`src/rtl/counting_element_gen_pkg.sv`:
```
// Shared constants and helpers for the counting element: lane encodings,
// lane decode and BCD digit validity.
package counter_pkg;

    localparam logic [1:0] RW_LSB  = 2'b01;
    localparam logic [1:0] RW_MSB  = 2'b10;
    localparam logic [1:0] RW_WORD = 2'b11;

    localparam int unsigned BYTE_W  = 8;
    localparam int unsigned DIGIT_W = 4;

    typedef enum logic [1:0] {
        LaneWord,
        LaneLsb,
        LaneMsb
    } lane_e;

    // RW = 00 behaves as a full-width access.
    function automatic lane_e rw_to_lane(input logic [1:0] rw);
        lane_e lane;
        case (rw)
            RW_LSB:  lane = LaneLsb;
            RW_MSB:  lane = LaneMsb;
            default: lane = LaneWord;
        endcase
        return lane;
    endfunction

    function automatic logic digit_invalid(input logic [DIGIT_W-1:0] d);
        return d > 4'd9;
    endfunction

endpackage

```
`src/rtl/counting_element_gen_if.sv`:
```
// Mode, load, count and read-back signals of one counter channel.
// The mode/read logic is the master; the counting element is the slave.
interface counting_element_gen_if #(
    parameter int unsigned WIDTH = 16
);

    logic [WIDTH-1:0] initial_count;
    logic             load_new_count;
    logic             count_enable;
    logic             BCD;
    logic [1:0]       RW;
    logic             enableTwo;
    logic             auto_reload;
    logic             latch_cmd;
    logic             read_ack;

    logic [WIDTH-1:0] current_count;
    logic [WIDTH-1:0] latched_count;
    logic             latch_valid;
    logic             terminal_count;
    logic             zero_flag;
    logic             bcd_error;

    modport master (
        output initial_count, load_new_count, count_enable, BCD, RW, enableTwo,
        output auto_reload, latch_cmd, read_ack,
        input  current_count, latched_count, latch_valid, terminal_count,
        input  zero_flag, bcd_error
    );

    modport slave (
        input  initial_count, load_new_count, count_enable, BCD, RW, enableTwo,
        input  auto_reload, latch_cmd, read_ack,
        output current_count, latched_count, latch_valid, terminal_count,
        output zero_flag, bcd_error
    );

endinterface

```
`src/rtl/counting_element_gen_bcd_decrement.sv`:
```
// Combinational BCD subtract of 1 or 2 through a per-digit borrow chain,
// wrapping modulo 10^DIGITS. Digits above 9 simply decrement as 4-bit binary.
module bcd_decrement
    import counter_pkg::*;
#(
    parameter int unsigned DIGITS = 4
) (
    input  logic [DIGITS*DIGIT_W-1:0] value_i,
    input  logic                      two_i,
    output logic [DIGITS*DIGIT_W-1:0] value_o
);

    logic [DIGITS-1:0] borrow;

    for (genvar i = 0; i < DIGITS; i++) begin : g_digit
        logic [DIGIT_W:0] sub;
        logic [DIGIT_W:0] diff;

        if (i == 0) begin : g_first
            assign sub = {{(DIGIT_W-1){1'b0}}, two_i, ~two_i};
        end else begin : g_chain
            assign sub = {{DIGIT_W{1'b0}}, borrow[i-1]};
        end

        assign diff      = {1'b0, value_i[i*DIGIT_W +: DIGIT_W]} - sub;
        assign borrow[i] = diff[DIGIT_W];
        // A negative digit result wraps to 10 + diff.
        assign value_o[i*DIGIT_W +: DIGIT_W] = diff[DIGIT_W]
                                             ? diff[DIGIT_W-1:0] + 4'd10
                                             : diff[DIGIT_W-1:0];
    end

    logic unused_borrow;
    assign unused_borrow = borrow[DIGITS-1];

endmodule

```
`src/rtl/counting_element_gen.sv`:
```
// One counter channel: lane-selectable binary/BCD down-counter with step 1/2,
// auto-reload, terminal-count pulse and a handshaked read-back latch.
module counting_element_gen
    import counter_pkg::*;
#(
    parameter int unsigned WIDTH = 16
) (
    input logic                 CLK,
    input logic                 RST_N,
    counting_element_gen_if.slave bus
);

    localparam int unsigned Digits     = WIDTH / DIGIT_W;
    localparam int unsigned ByteDigits = BYTE_W / DIGIT_W;

    logic [WIDTH-1:0] count_q, count_d;
    logic [WIDTH-1:0] reload_q, reload_d;
    logic [WIDTH-1:0] latched_q, latched_d;
    logic             latch_valid_q, latch_valid_d;
    logic             tc_q, tc_d;
    logic             bcd_err_q, bcd_err_d;

    lane_e            lane;
    logic [1:0]       step;
    logic [BYTE_W-1:0] lo_bcd, hi_bcd, lo_new, hi_new;
    logic [WIDTH-1:0] word_bcd, word_new;
    logic [WIDTH-1:0] count_dec, count_reload, load_value;
    logic             cur_zero, dec_zero, reload_take, load_bad;

    function automatic logic lane_zero(input logic [WIDTH-1:0] v, input lane_e l);
        logic z;
        case (l)
            LaneLsb: z = (v[7:0] == '0);
            LaneMsb: z = (v[15:8] == '0);
            default: z = (v == '0);
        endcase
        return z;
    endfunction

    assign lane = rw_to_lane(bus.RW);
    assign step = bus.enableTwo ? 2'd2 : 2'd1;

    bcd_decrement #(.DIGITS(ByteDigits)) u_bcd_lo (
        .value_i (count_q[7:0]),
        .two_i   (bus.enableTwo),
        .value_o (lo_bcd)
    );

    bcd_decrement #(.DIGITS(ByteDigits)) u_bcd_hi (
        .value_i (count_q[15:8]),
        .two_i   (bus.enableTwo),
        .value_o (hi_bcd)
    );

    bcd_decrement #(.DIGITS(Digits)) u_bcd_word (
        .value_i (count_q),
        .two_i   (bus.enableTwo),
        .value_o (word_bcd)
    );

    assign lo_new   = bus.BCD ? lo_bcd   : count_q[7:0]  - BYTE_W'(step);
    assign hi_new   = bus.BCD ? hi_bcd   : count_q[15:8] - BYTE_W'(step);
    assign word_new = bus.BCD ? word_bcd : count_q       - WIDTH'(step);

    // Odd values lose their LSB in step-2 mode so the count stays even.
    assign load_value = {bus.initial_count[WIDTH-1:1],
                         bus.initial_count[0] & ~bus.enableTwo};

    // Only the selected lane moves; the rest of the count is carried through.
    always_comb begin
        count_dec    = count_q;
        count_reload = count_q;
        case (lane)
            LaneLsb: begin
                count_dec[7:0]    = lo_new;
                count_reload[7:0] = {reload_q[7:1], reload_q[0] & ~bus.enableTwo};
            end
            LaneMsb: begin
                count_dec[15:8]    = hi_new;
                count_reload[15:8] = {reload_q[15:9], reload_q[8] & ~bus.enableTwo};
            end
            default: begin
                count_dec    = word_new;
                count_reload = {reload_q[WIDTH-1:1], reload_q[0] & ~bus.enableTwo};
            end
        endcase
    end

    always_comb begin
        load_bad = 1'b0;
        for (int i = 0; i < int'(Digits); i++) begin
            load_bad |= digit_invalid(bus.initial_count[i*DIGIT_W +: DIGIT_W]);
        end
    end

    assign cur_zero    = lane_zero(count_q, lane);
    assign dec_zero    = lane_zero(count_dec, lane);
    assign reload_take = bus.auto_reload & cur_zero;

    always_comb begin
        count_d   = count_q;
        reload_d  = reload_q;
        tc_d      = 1'b0;
        bcd_err_d = bcd_err_q;
        if (bus.load_new_count) begin
            count_d   = load_value;
            reload_d  = bus.initial_count;
            bcd_err_d = bus.BCD & load_bad;
        end else if (bus.count_enable) begin
            count_d = reload_take ? count_reload : count_dec;
            tc_d    = ~reload_take & dec_zero;
        end
    end

    // Capture uses the pre-edge count; an acknowledge frees the latch and
    // masks a same-edge capture request.
    always_comb begin
        latched_d     = latched_q;
        latch_valid_d = latch_valid_q;
        if (latch_valid_q) begin
            if (bus.read_ack) begin
                latch_valid_d = 1'b0;
            end
        end else if (bus.latch_cmd) begin
            latched_d     = count_q;
            latch_valid_d = 1'b1;
        end
    end

    always_ff @(posedge CLK or negedge RST_N) begin
        if (!RST_N) begin
            count_q       <= '0;
            reload_q      <= '0;
            latched_q     <= '0;
            latch_valid_q <= 1'b0;
            tc_q          <= 1'b0;
            bcd_err_q     <= 1'b0;
        end else begin
            count_q       <= count_d;
            reload_q      <= reload_d;
            latched_q     <= latched_d;
            latch_valid_q <= latch_valid_d;
            tc_q          <= tc_d;
            bcd_err_q     <= bcd_err_d;
        end
    end

    assign bus.current_count  = count_q;
    assign bus.latched_count  = latched_q;
    assign bus.latch_valid    = latch_valid_q;
    assign bus.terminal_count = tc_q;
    assign bus.zero_flag      = cur_zero;
    assign bus.bcd_error      = bcd_err_q;

endmodule

```
`src/flat_wrapper.sv`:
```
// flat-port wrapper written by rule: the top's interface ports become plain ports
module counting_element_gen_flat import counter_pkg::*;
#(
    parameter int unsigned WIDTH = 16
)
  (CLK, RST_N, bus_initial_count, bus_load_new_count, bus_count_enable, bus_BCD, bus_RW, bus_enableTwo, bus_auto_reload, bus_latch_cmd, bus_read_ack, bus_current_count, bus_latched_count, bus_latch_valid, bus_terminal_count, bus_zero_flag, bus_bcd_error);
  counting_element_gen_if #(.WIDTH(WIDTH)) bus_i ();
  input logic CLK;
  input logic RST_N;
  input wire logic [$bits(bus_i.initial_count)-1:0] bus_initial_count;
  input wire logic [$bits(bus_i.load_new_count)-1:0] bus_load_new_count;
  input wire logic [$bits(bus_i.count_enable)-1:0] bus_count_enable;
  input wire logic [$bits(bus_i.BCD)-1:0] bus_BCD;
  input wire logic [$bits(bus_i.RW)-1:0] bus_RW;
  input wire logic [$bits(bus_i.enableTwo)-1:0] bus_enableTwo;
  input wire logic [$bits(bus_i.auto_reload)-1:0] bus_auto_reload;
  input wire logic [$bits(bus_i.latch_cmd)-1:0] bus_latch_cmd;
  input wire logic [$bits(bus_i.read_ack)-1:0] bus_read_ack;
  output wire logic [$bits(bus_i.current_count)-1:0] bus_current_count;
  output wire logic [$bits(bus_i.latched_count)-1:0] bus_latched_count;
  output wire logic [$bits(bus_i.latch_valid)-1:0] bus_latch_valid;
  output wire logic [$bits(bus_i.terminal_count)-1:0] bus_terminal_count;
  output wire logic [$bits(bus_i.zero_flag)-1:0] bus_zero_flag;
  output wire logic [$bits(bus_i.bcd_error)-1:0] bus_bcd_error;
  assign bus_i.initial_count = bus_initial_count;
  assign bus_i.load_new_count = bus_load_new_count;
  assign bus_i.count_enable = bus_count_enable;
  assign bus_i.BCD = bus_BCD;
  assign bus_i.RW = bus_RW;
  assign bus_i.enableTwo = bus_enableTwo;
  assign bus_i.auto_reload = bus_auto_reload;
  assign bus_i.latch_cmd = bus_latch_cmd;
  assign bus_i.read_ack = bus_read_ack;
  assign bus_current_count = bus_i.current_count;
  assign bus_latched_count = bus_i.latched_count;
  assign bus_latch_valid = bus_i.latch_valid;
  assign bus_terminal_count = bus_i.terminal_count;
  assign bus_zero_flag = bus_i.zero_flag;
  assign bus_bcd_error = bus_i.bcd_error;
  counting_element_gen #(.WIDTH(WIDTH)) u_core (.CLK(CLK), .RST_N(RST_N), .bus(bus_i));
endmodule
```
`config.mk`:
```
export PLATFORM = asap7
export DESIGN_NAME = counting_element_gen_flat
export DESIGN_NICKNAME = d
export VERILOG_FILES = /design/src/rtl/counting_element_gen_pkg.sv /design/src/rtl/counting_element_gen_if.sv /design/src/rtl/counting_element_gen_bcd_decrement.sv /design/src/rtl/counting_element_gen.sv /design/src/flat_wrapper.sv
export SDC_FILE = /design/constraint.sdc
export NUM_CORES = 1
export LEC_CHECK = 0
export BUFFER_PORTS_ARGS = -buffer_cell BUFx2_ASAP7_75t_R
export CORE_MARGIN = 2.5
export CORE_UTILIZATION = 45
export CORNER = BC
export DETAILED_ROUTE_END_ITERATION = 6
export MAX_ROUTING_LAYER = M5
export PLACE_DENSITY = 0.77
export SLEW_MARGIN = 20
export SYNTH_ARGS = -nofsm -noshare
export SYNTH_HDL_FRONTEND = slang
export SYNTH_SLANG_ARGS = --single-unit
```
`constraint.sdc`:
```
# times in ps, capacitances in fF
create_clock -name CLK -period 550 [get_ports CLK]
set_input_delay 137.5 -clock CLK [delete_from_list [all_inputs] [get_ports CLK]]
set_output_delay 137.5 -clock CLK [all_outputs]
set_load 3 [all_outputs]
```
; Yosys cells after proc, flatten, opt, wreduce, memory -nomap -nowiden
; Index checks and enable logic that the tools add are counted.
; W data, S select, Z words.
[totals]
regBits = 51
latch_bits = 0
memories = 0
romBits = 0
ramBits = 0
in_bits = 27
wordCells = 79
[classes]
addsub = 15
multipliers = 0
n_reduce_logical = 10
shift = 0
magnitude_cmp = 4
muxes = 25
n_eq_ne = 6
div = 0
bitwise = 12
[op_table]
columns = op, count
row1 = $mux W16, 4
row2 = $pmux W8 S2, 3
row3 = $logic_not A16 Y1, 2
row4 = $logic_not A8 Y1, 4
row5 = $add A4 B4 Y4 const B, 6
row6 = $mux W4, 6
row7 = $mux W8, 3
row8 = $sub A4 B1 Y5, 4
row9 = $gt A4 B4 Y1 const B, 4
row10 = $sub A16 B2 Y16, 1
row11 = $sub A8 B2 Y8, 2
row12 = $sub A4 B2 Y5, 2
row13 = $and A1 B1 Y1, 6
row14 = $ne A3 B3 Y1 const B, 2
row15 = $reduce_and A2 Y1, 3
row16 = $mux W1, 5
row17 = $eq A2 B1 Y1 const B, 2
row18 = $eq A2 B2 Y1 const B, 2
row19 = $pmux W1 S2, 2
row20 = $pmux W2 S2, 1
row21 = $not A1 Y1, 3
row22 = $or A1 B1 Y1, 3
row23 = $mux W2, 1
row24 = $reduce_bool A2 Y1, 1

; Logic depth before layout (Yosys ltp)
; Gate-level depths: netlist of run 1.
[depth]
word_depth = 14
mapped_depth = 10

; Cells and area by module
; From an unflattened synthesis of run 1, not the netlist that was laid out.
[hier_totals]
hier_cells = 541
area_unflattened_um2 = 66.966
[by_module_without_submodules]
columns = module, seq_area_each_um2, cells_per_inst, area_each_um2, n_inst
row1 = counting_element_gen, 19.333, 415, 54.048, 1
row2 = bcd_decrement (u_core.u_bcd_word), 0.000, 66, 6.911, 1
row3 = bcd_decrement (u_core.u_bcd_hi ...), 0.000, 30, 3.003, 2

; Worst setup path after synthesis of run 1
; No wires, ideal clock.
[synth_timing]
path_kind = input to output
from = input bus_RW[1]
to = output bus_zero_flag
cell_stages = 4
setup_slack_ps = 186.5
required_time_ps = 412.5
arrival_ps = 226.0
path_cell_list = BUFx2 > AND2x2 > BUFx2 > OA21x2
[synth_between]
elab_chain_cells = 4
elab_cells_between_ends = 6
[synth_rtl]
columns = element, line
row1 = start: declaration, flat_wrapper.sv:14  ; input wire logic [$bits(bus_i.RW)-1:0] bus_RW;
row2 = $eq A2 B2 Y1 / $eq A2 B1 Y1 (equally long branches), counting_element_gen_pkg.sv:21  ; case (rw)
row3 = $pmux W2 S2 (*), counting_element_gen_pkg.sv:21
row4 = $eq A2 B2 Y1 / $eq A2 B1 Y1 (equally long branches), counting_element_gen.sv:32  ; case (l)
row5 = $pmux W1 S2 (*), counting_element_gen.sv:32
row6 = end: declaration, flat_wrapper.sv:23  ; output wire logic [$bits(bus_i.zero_flag)-1:0] bus_zero_flag;
; Mark *: on every way between the ends. The rest lies on a longest branch, timed or not.

; Worst setup path in the final report of run 1
[layout_timing]
from = input bus_RW[0]
to = output bus_zero_flag
; The elaborated chain is that of the path after synthesis.

==> results of run 1 <==
==> final cells by class <==
cell class | instances | area [um2]
clock buffers | 8 | 0.787
fillers | 538 | 44.3
inverters | 44 | 1.92
multi-input cells | 223 | 22.9
flip-flops and latches | 51 | 19.3
well taps | 72 | 2.10
tie cells | 51 | 2.23
repair buffers | 62 | 4.52
==> layer usage <==
metal | part of all wire [%] | vias to the layer above | track usage (%)
M1 | - | 1305 | -
M3 | 43 | 275 | 9.62
M6 | 0 | 0 | -
M7 | 0 | - | -
M2 | 39 | 1844 | 13.3
M5 | 1.8 | 0 | 0.857
M4 | 16 | 26 | 3.06
==> how the worst max path moves through the flow <==
stage	cells past startpoint	endpoint	startpoint
final	5	bus_zero_flag	bus_RW[0]
after global routing	5	bus_zero_flag	bus_RW[0]
after CTS	5	bus_zero_flag	bus_RW[0]
after detailed placement	5	bus_zero_flag	bus_RW[0]
after global placement	5	bus_zero_flag	bus_RW[0]
after floorplan	4	bus_zero_flag	bus_RW[1]
==> per-stage QoR <==
| step | util [%] | hold WS (ps) | instance area [um2] | worst slack (ps) |
|---|---|---|---|---|
| 2_1_floorplan | - | 44.6 | 48.4 | 186 |
| 3_5_place_dp | 54.0 | 48.0 | 53.0 | 164 |
| 3_3_place_gp | 54.0 | 48.0 | 53.0 | 166 |
| 4_1_cts | 54.8 | 49.3 | 53.8 | 164 |
| 6_report | 54.8 | 49.1 | 53.8 | 163 |
| 5_1_grt | 54.8 | 50.8 | 53.8 | 159 |
==> cell families after synthesis <==
logic type | count (synthesis)
xor+xnor | 7
flops | 51
other cells | 1
buf+inv | 65
compound gates | 119
simple gates | 97
==> critical path, delay by kind of cell <==
family / cells / cell delay, ps
and+or+nand+nor: 1 / 35
AOI/OAI and AO/OA: 1 / 24
buffers and inverters: 3 / 51
==> cells in the final DEF, fill, tap and decap left out, types with 3 or more instances in the layout <==
master	count
BUFx2	68
DFFASRHQNx1	51
TIEHIx1	51
INVx1	44
AO21x1	34
NAND2x1	29
OA21x2	28
NOR2x1	24
OA211x2	18
AOI21x1	11
AND2x2	9
AND3x1	8
XNOR2x2	7
AO21x2	7
OR3x1	5
OR2x2	5
AND4x2	4
AND4x1	4
AO22x1	4
AND5x1	4
OAI21x1	4
AO32x1	3
==> report_power, final <==
group | switching (mW) | internal (mW) | total (mW)
sequential | 0.0250 | 0.153 | 0.178
clock | 0.0425 | 0.0311 | 0.0736
combinational | 0.0936 | 0.0838 | 0.177
total | 0.161 | 0.268 | 0.429
==> registers in the layout, indices dropped and copies added (netlist names) <==
signal,cells
u_core.bus.latch_valid,1
u_core.bus.latched_count,16
u_core.bus.current_count,16
u_core.bus.bcd_error,1
u_core.bus.terminal_count,1
u_core.reload_q,16
==> run summary, run 1 <==
- **Routability Congestion** 0.652
- **Critical R2R Capture** u_core.bus.current_count[11]$_DFFE_PN0P_
- **minimum clock period** 387 ps
- **global router's overall resource usage** 7.11%
- **number of buffers created by CTS** 5
- **most instantiated cells after synthesis** DFFASRHQNx1 (51), INVx1 (44), AO21x1 (34), NAND2x1 (29), OA21x2 (28)
- **worst-path fanout max** 14
- **register bit count reported by yosys** 51
- **cell type with the largest total area after synthesis** DFFASRHQNx1
- **setup fix buffers added after clock tree synthesis** 0
- **total clock sinks** 51
- **maximum number of pins on one net before global-route repair** 52
- **post-DR vias/cell** 6.75
- **average cell area after synthesis** 0.136 um2
- **skew final** 4.11 ps
- **slack of the worst reg-to-reg path** 251 ps
- **relative area change from synthesis to final layout** 16.4%
- **residual antenna-violating net count after detailed routing** 0
- **amount of wire on M4 after detailed routing** 169 um
- **count of final setup violators** 0
- **worst r2r path cells** 7
- **standard-cell row count** 36
- **quantity of I/O buffers inserted on ports** 62
- **compound-gate portion of the synthesized area** 27.8%
- **most instantiated flip-flop cell in the synthesis netlist** DFFASRHQNx1
- **cell-by-cell listing of the critical path** BUFx2 -> INVx1 -> AND2x2 -> OA21x2 -> BUFx2
- **Gates resized, CTS repair** 0
- **Worst Hold Class** register to register
- **PwrDens** 7970 nW/um2
- **root buffer cell** BUFx2
- **xor/xnor cell area share of the yosys netlist** 2.43%
- **crit path max-delay cell type** AND2x2
- **vertical extent of the die** 15.1 um
- **top-area cell type share of the netlist area** 41.8%
- **HPWL Detailed** 838 um
- **RSZ-0062 raised after global routing** false
- **Total Routed Length** 1.06 mm
- **TritonCTS clock tree** built
- **Worst Hold Endpoint** u_core.bus.bcd_error$_DFFE_PN0P_
- **CP most frequent cell** BUFx2
- **Core Footprint** 98.2 um2
- **net total in the final layout** 465
- **number of standard cells in the final layout excluding fillers** 511
- **Reg2Reg Launch Point** u_core.bus.current_count[2]$_DFFE_PN0P_
- **via count of the first global-routing pass** 3,017
- **Max Clock Freq** 2.58 GHz
- **fraction of synthesis flops using an asynchronous set or reset pin** 100%
- **leak pwr** 25.3 nW
- **final cycle utilization of the critical path** 70.4%
- **number of placed I/O pins** 63
- **die footprint** 229 um2
- **hold buffer count at cts** 0
- **Placed Instances** 503
- **max-cap check violation count** 0
- **nature of the critical path startpoint** primary input
- **M3 routed wirelength** 455 um
- **capturing element type of the critical path** output pin
- **warning count from the yosys run** 1
- **critical path start-end classification** primary input to output pin
- **DR vias** 3,450
- **cell with the most instances after synthesis** DFFASRHQNx1
- **average routed wire per standard cell** 2.07 um
- **fraction of final layout cells with drive strength greater than 1** 34.6%
- **library cells used by synthesis** 34
- **clock edge transition at the registers on the reported setup and hold paths** 32 ps
- **number of design rule violations left after detail routing** 0
- **number of violations reported at the end of detailed-routing iteration 0** 171
- **post-layout total power** 429 uW
- **simple-gate share of the synthesized area** 19.3%
- **Data arrival, critical path** 250 ps
- **main combinational cell family by area after synthesis** compound AO/OA/AOI/OAI gates
- **worst vdd ir** 2.41 mV
- **Max transition margin** 35.3%
- **1st-pass router iterations** 4
- **adder-cell share of the synthesized area** 0%
- **maximum single-stage delay on the critical path** 35 ps
- **Slew Limit Fails** 0
- **first-pass GRT wire length** 1.64 mm
- **status** complete, no violations
- **routed length on M2** 413 um
- **synthesized area** 46.2 um2
- **hold-critical path depth** 2
- **antenna diode instance count** 0
- **biggest area contributors in the synthesized netlist** DFFASRHQNx1 (42%), AO21x1 (6.4%), OA21x2 (6.2%), NAND2x1 (5.5%), NOR2x1 (4.5%)
- **startpoint of the worst hold path** u_core.bus.bcd_error$_DFFE_PN0P_
- **synthesized instance count** 340
- **part of the Yosys area used for sequential elements** 41.8%
- **aggregate negative setup slack** 0 ps
- **largest buffer count on any clock path** 2
- **number of H-tree levels** 2
- **horizontal die dimension** 15.1 um
- **initial core utilization** 47.1%
- **Fin. Hold Viols** 0
- **global route overflow** 0
- **clock latency on the worst-skew pair** 42 ps
- **required time worst endpoint** 413 ps
- **Worst-Margin Slew** 207 ps
Power figures use the tool's default switching activity.
==> run 2, diff against run 1 <==
Settings changed: PLACE_DENSITY 0.77 to 0.79.
Clock period 550 ps to 330 ps, I/O delays scaled along.
==> run 2 against run 1 <==
  * Utilization rose by 0.27 points
  * Cell count increased by 0.59%
  * First-iteration DRC count down 44%
  * Clock skew increased by 0.63 ps
  * Hold slack worse by 0.18 ps
  * Critical endpoint is now u_core.bus.current_count[11]$_DFFE_PN0P_
  * Largest power group unchanged
==> run summary, run 2 (same netlist as run 1, synthesis figures left out) <==
- **horizontal die dimension** 15.1 um, unchanged
- **Worst Hold Class** register to register, unchanged
- **leak pwr** 25.5 nW, was 25.3 nW
- **slack of the worst reg-to-reg path** 38 ps, was 251 ps
- **hold buffer count at cts** 0, unchanged
- **relative area change from synthesis to final layout** 17.0%, was 16.4%
- **TritonCTS clock tree** built, unchanged
- **PwrDens** 13,200 nW/um2, was 7970 nW/um2
- **worst setup path start** u_core.bus.current_count[2]$_DFFE_PN0P_, was bus_RW[0]
- **Setup WS post-layout** 37.6 ps, was 163 ps
- **global router's overall resource usage** 7.17%, was 7.11%
- **quantity of I/O buffers inserted on ports** 62, unchanged
- **residual antenna-violating net count after detailed routing** 0, unchanged
- **setup fix buffers added after clock tree synthesis** 0, unchanged
- **Fin. Hold Viols** 0, unchanged
- **largest buffer count on any clock path** 2, unchanged
- **crit path to** u_core.bus.current_count[11]$_DFFE_PN0P_, was bus_zero_flag
- **Gates resized, CTS repair** 0, unchanged
- **number of buffers created by CTS** 5, unchanged
- **HPWL Detailed** 836 um, was 838 um
- **clock latency on the worst-skew pair** 42 ps, about the same
- **net total in the final layout** 468, was 465
- **minimum clock period** 292 ps
- **critical path start-end classification** register to register, was primary input to output pin
- **worst r2r path cells** 7, unchanged
- **capturing element type of the critical path** register, was output pin
- **number of violations reported at the end of detailed-routing iteration 0** 95, was 171
- **number of placed I/O pins** 63, unchanged
- **most used cells in the layout excluding fill and tap cells** BUFx2 (68), DFFASRHQNx1 (51), TIEHIx1 (51), unchanged
- **DR vias** 3,498, was 3,450
- **required time worst endpoint** 359 ps, was 413 ps
- **Total Routed Length** 1.06 mm, about the same
- **Reg2Reg Launch Point** u_core.bus.current_count[2]$_DFFE_PN0P_, unchanged
- **Data arrival, critical path** 322 ps, was 250 ps
- **root buffer cell** BUFx2, unchanged
- **Critical R2R Capture** u_core.bus.current_count[11]$_DFFE_PN0P_, unchanged
- **antenna diode instance count** 0, unchanged
- **Max Clock Freq** 3.42 GHz
- **number of design rule violations left after detail routing** 0, unchanged
- **skew final** 4.74 ps, was 4.11 ps
- **number of standard cells in the final layout excluding fillers** 514, was 511
- **count of final setup violators** 0, unchanged
- **worst vdd ir** 3.94 mV, was 2.41 mV
- **Worst-Margin Slew** 174 ps, was 207 ps
- **average routed wire per standard cell** 2.06 um, was 2.07 um
- **amount of wire on M4 after detailed routing** 162 um, was 169 um
- **1st-pass router iterations** 4, unchanged
- **nature of the critical path startpoint** register, was primary input
- **initial core utilization** 47.1%, unchanged
- **most common cell after layout, fill and taps aside** BUFx2, unchanged
- **post-DR vias/cell** 6.81, was 6.75
- **vertical extent of the die** 15.1 um, unchanged
- **Slew Limit Fails** 0, unchanged
- **clock edge transition at the registers on the reported setup and hold paths** 32 ps, about the same
- **die footprint** 229 um2, unchanged
- **standard-cell row count** 36, unchanged
- **max-cap check violation count** 0, unchanged
- **Core Footprint** 98.2 um2, unchanged
- **number of H-tree levels** 2, unchanged
- **global route overflow** 0, unchanged
- **worst-path fanout max** 22, was 14
- **final cycle utilization of the critical path** 88.6%
- **first-pass GRT wire length** 1.65 mm, was 1.64 mm
- **aggregate negative setup slack** 0 ps, unchanged
- **RSZ-0062 raised after global routing** false, unchanged
- **Max transition margin** 45.6%, was 35.3%
- **Place WS** 21.5 ps, was 164 ps
- **routed length on M2** 428 um, was 413 um
- **fillers** 516, was 538
- **Placed Instances** 506, was 503
- **M3 routed wirelength** 449 um, was 455 um
- **via count of the first global-routing pass** 3,059, was 3,017
- **post-layout total power** 715 uW, was 429 uW
- **maximum number of pins on one net before global-route repair** 52, unchanged
- **Routability Congestion** 0.649, was 0.652
- **status** complete, no violations, unchanged
- **total clock sinks** 51, unchanged
- **fraction of final layout cells with drive strength greater than 1** 35.1%, was 34.6%
[run 2: metrics by stage]
stage	utilization (%)	instance area, um2	hold WS [ps]
floorplan	-	48.4	44.6
global placement	54.3	53.3	47.8
detailed placement	54.3	53.3	48.1
CTS	55.1	54.1	48.7
global route	55.1	54.1	47.4
finish	55.1	54.1	49.0
[run 2: metal layers]
metal	vias up	part of all wire, %	track usage [%]
M1	1311	-	-
M6	0	0	-
M5	0	1.6	0.857
M2	1900	40	13.8
M7	-	0	-
M4	26	15	3.13
M3	261	42	9.30
[run 2: power breakdown]
| group | total [mW] | internal [mW] | leakage, nW | switching, mW |
|---|---|---|---|---|
| clock | 0.123 | 0.0519 | 0.565 | 0.0713 |
| sequential | 0.296 | 0.255 | 6.04 | 0.0416 |
| combinational | 0.296 | 0.139 | 18.9 | 0.157 |
| total | 0.715 | 0.446 | 25.5 | 0.270 |
[run 2: worst max-delay path, cell delays in order, from the launching register on]
cell         delay (ps)
DFFASRHQNx1          65
AND4x2               39
AND4x1               27
OA211x2              35
NOR2x2               38
OA211x2              46
OAI21x1              10
OA21x2               16
[run 2: worst min path at each step]
stage	start	slack, ps	end	cells after the start
detailed placement	u_core.bus.latched_count[1]$_DFFE_PN0P_	48	u_core.bus.latched_count[1]$_DFFE_PN0P_	2
global route	bus_initial_count[12]	47	u_core.reload_q[12]$_DFFE_PN0P_	2
CTS	u_core.bus.current_count[3]$_DFFE_PN0P_	49	u_core.bus.current_count[3]$_DFFE_PN0P_	1
finish	u_core.bus.bcd_error$_DFFE_PN0P_	49	u_core.bus.bcd_error$_DFFE_PN0P_	2
floorplan	u_core.bus.current_count[3]$_DFFE_PN0P_	45	u_core.bus.current_count[3]$_DFFE_PN0P_	1
global placement	u_core.bus.latched_count[8]$_DFFE_PN0P_	48	u_core.bus.latched_count[8]$_DFFE_PN0P_	2
[run 2: final cells by class]
class | instances | area, um2 | area share, %
Clock buffer | 8 | 0.787 | 1.46
Inverter | 44 | 1.92 | 3.56
Multi-Input combinational cell | 223 | 22.9 | 42.4
Sequential cell | 51 | 19.3 | 35.7
Tap cell | 72 | 2.10 | 3.88
Tie cell | 51 | 2.23 | 4.12
Timing Repair Buffer | 65 | 4.78 | 8.84
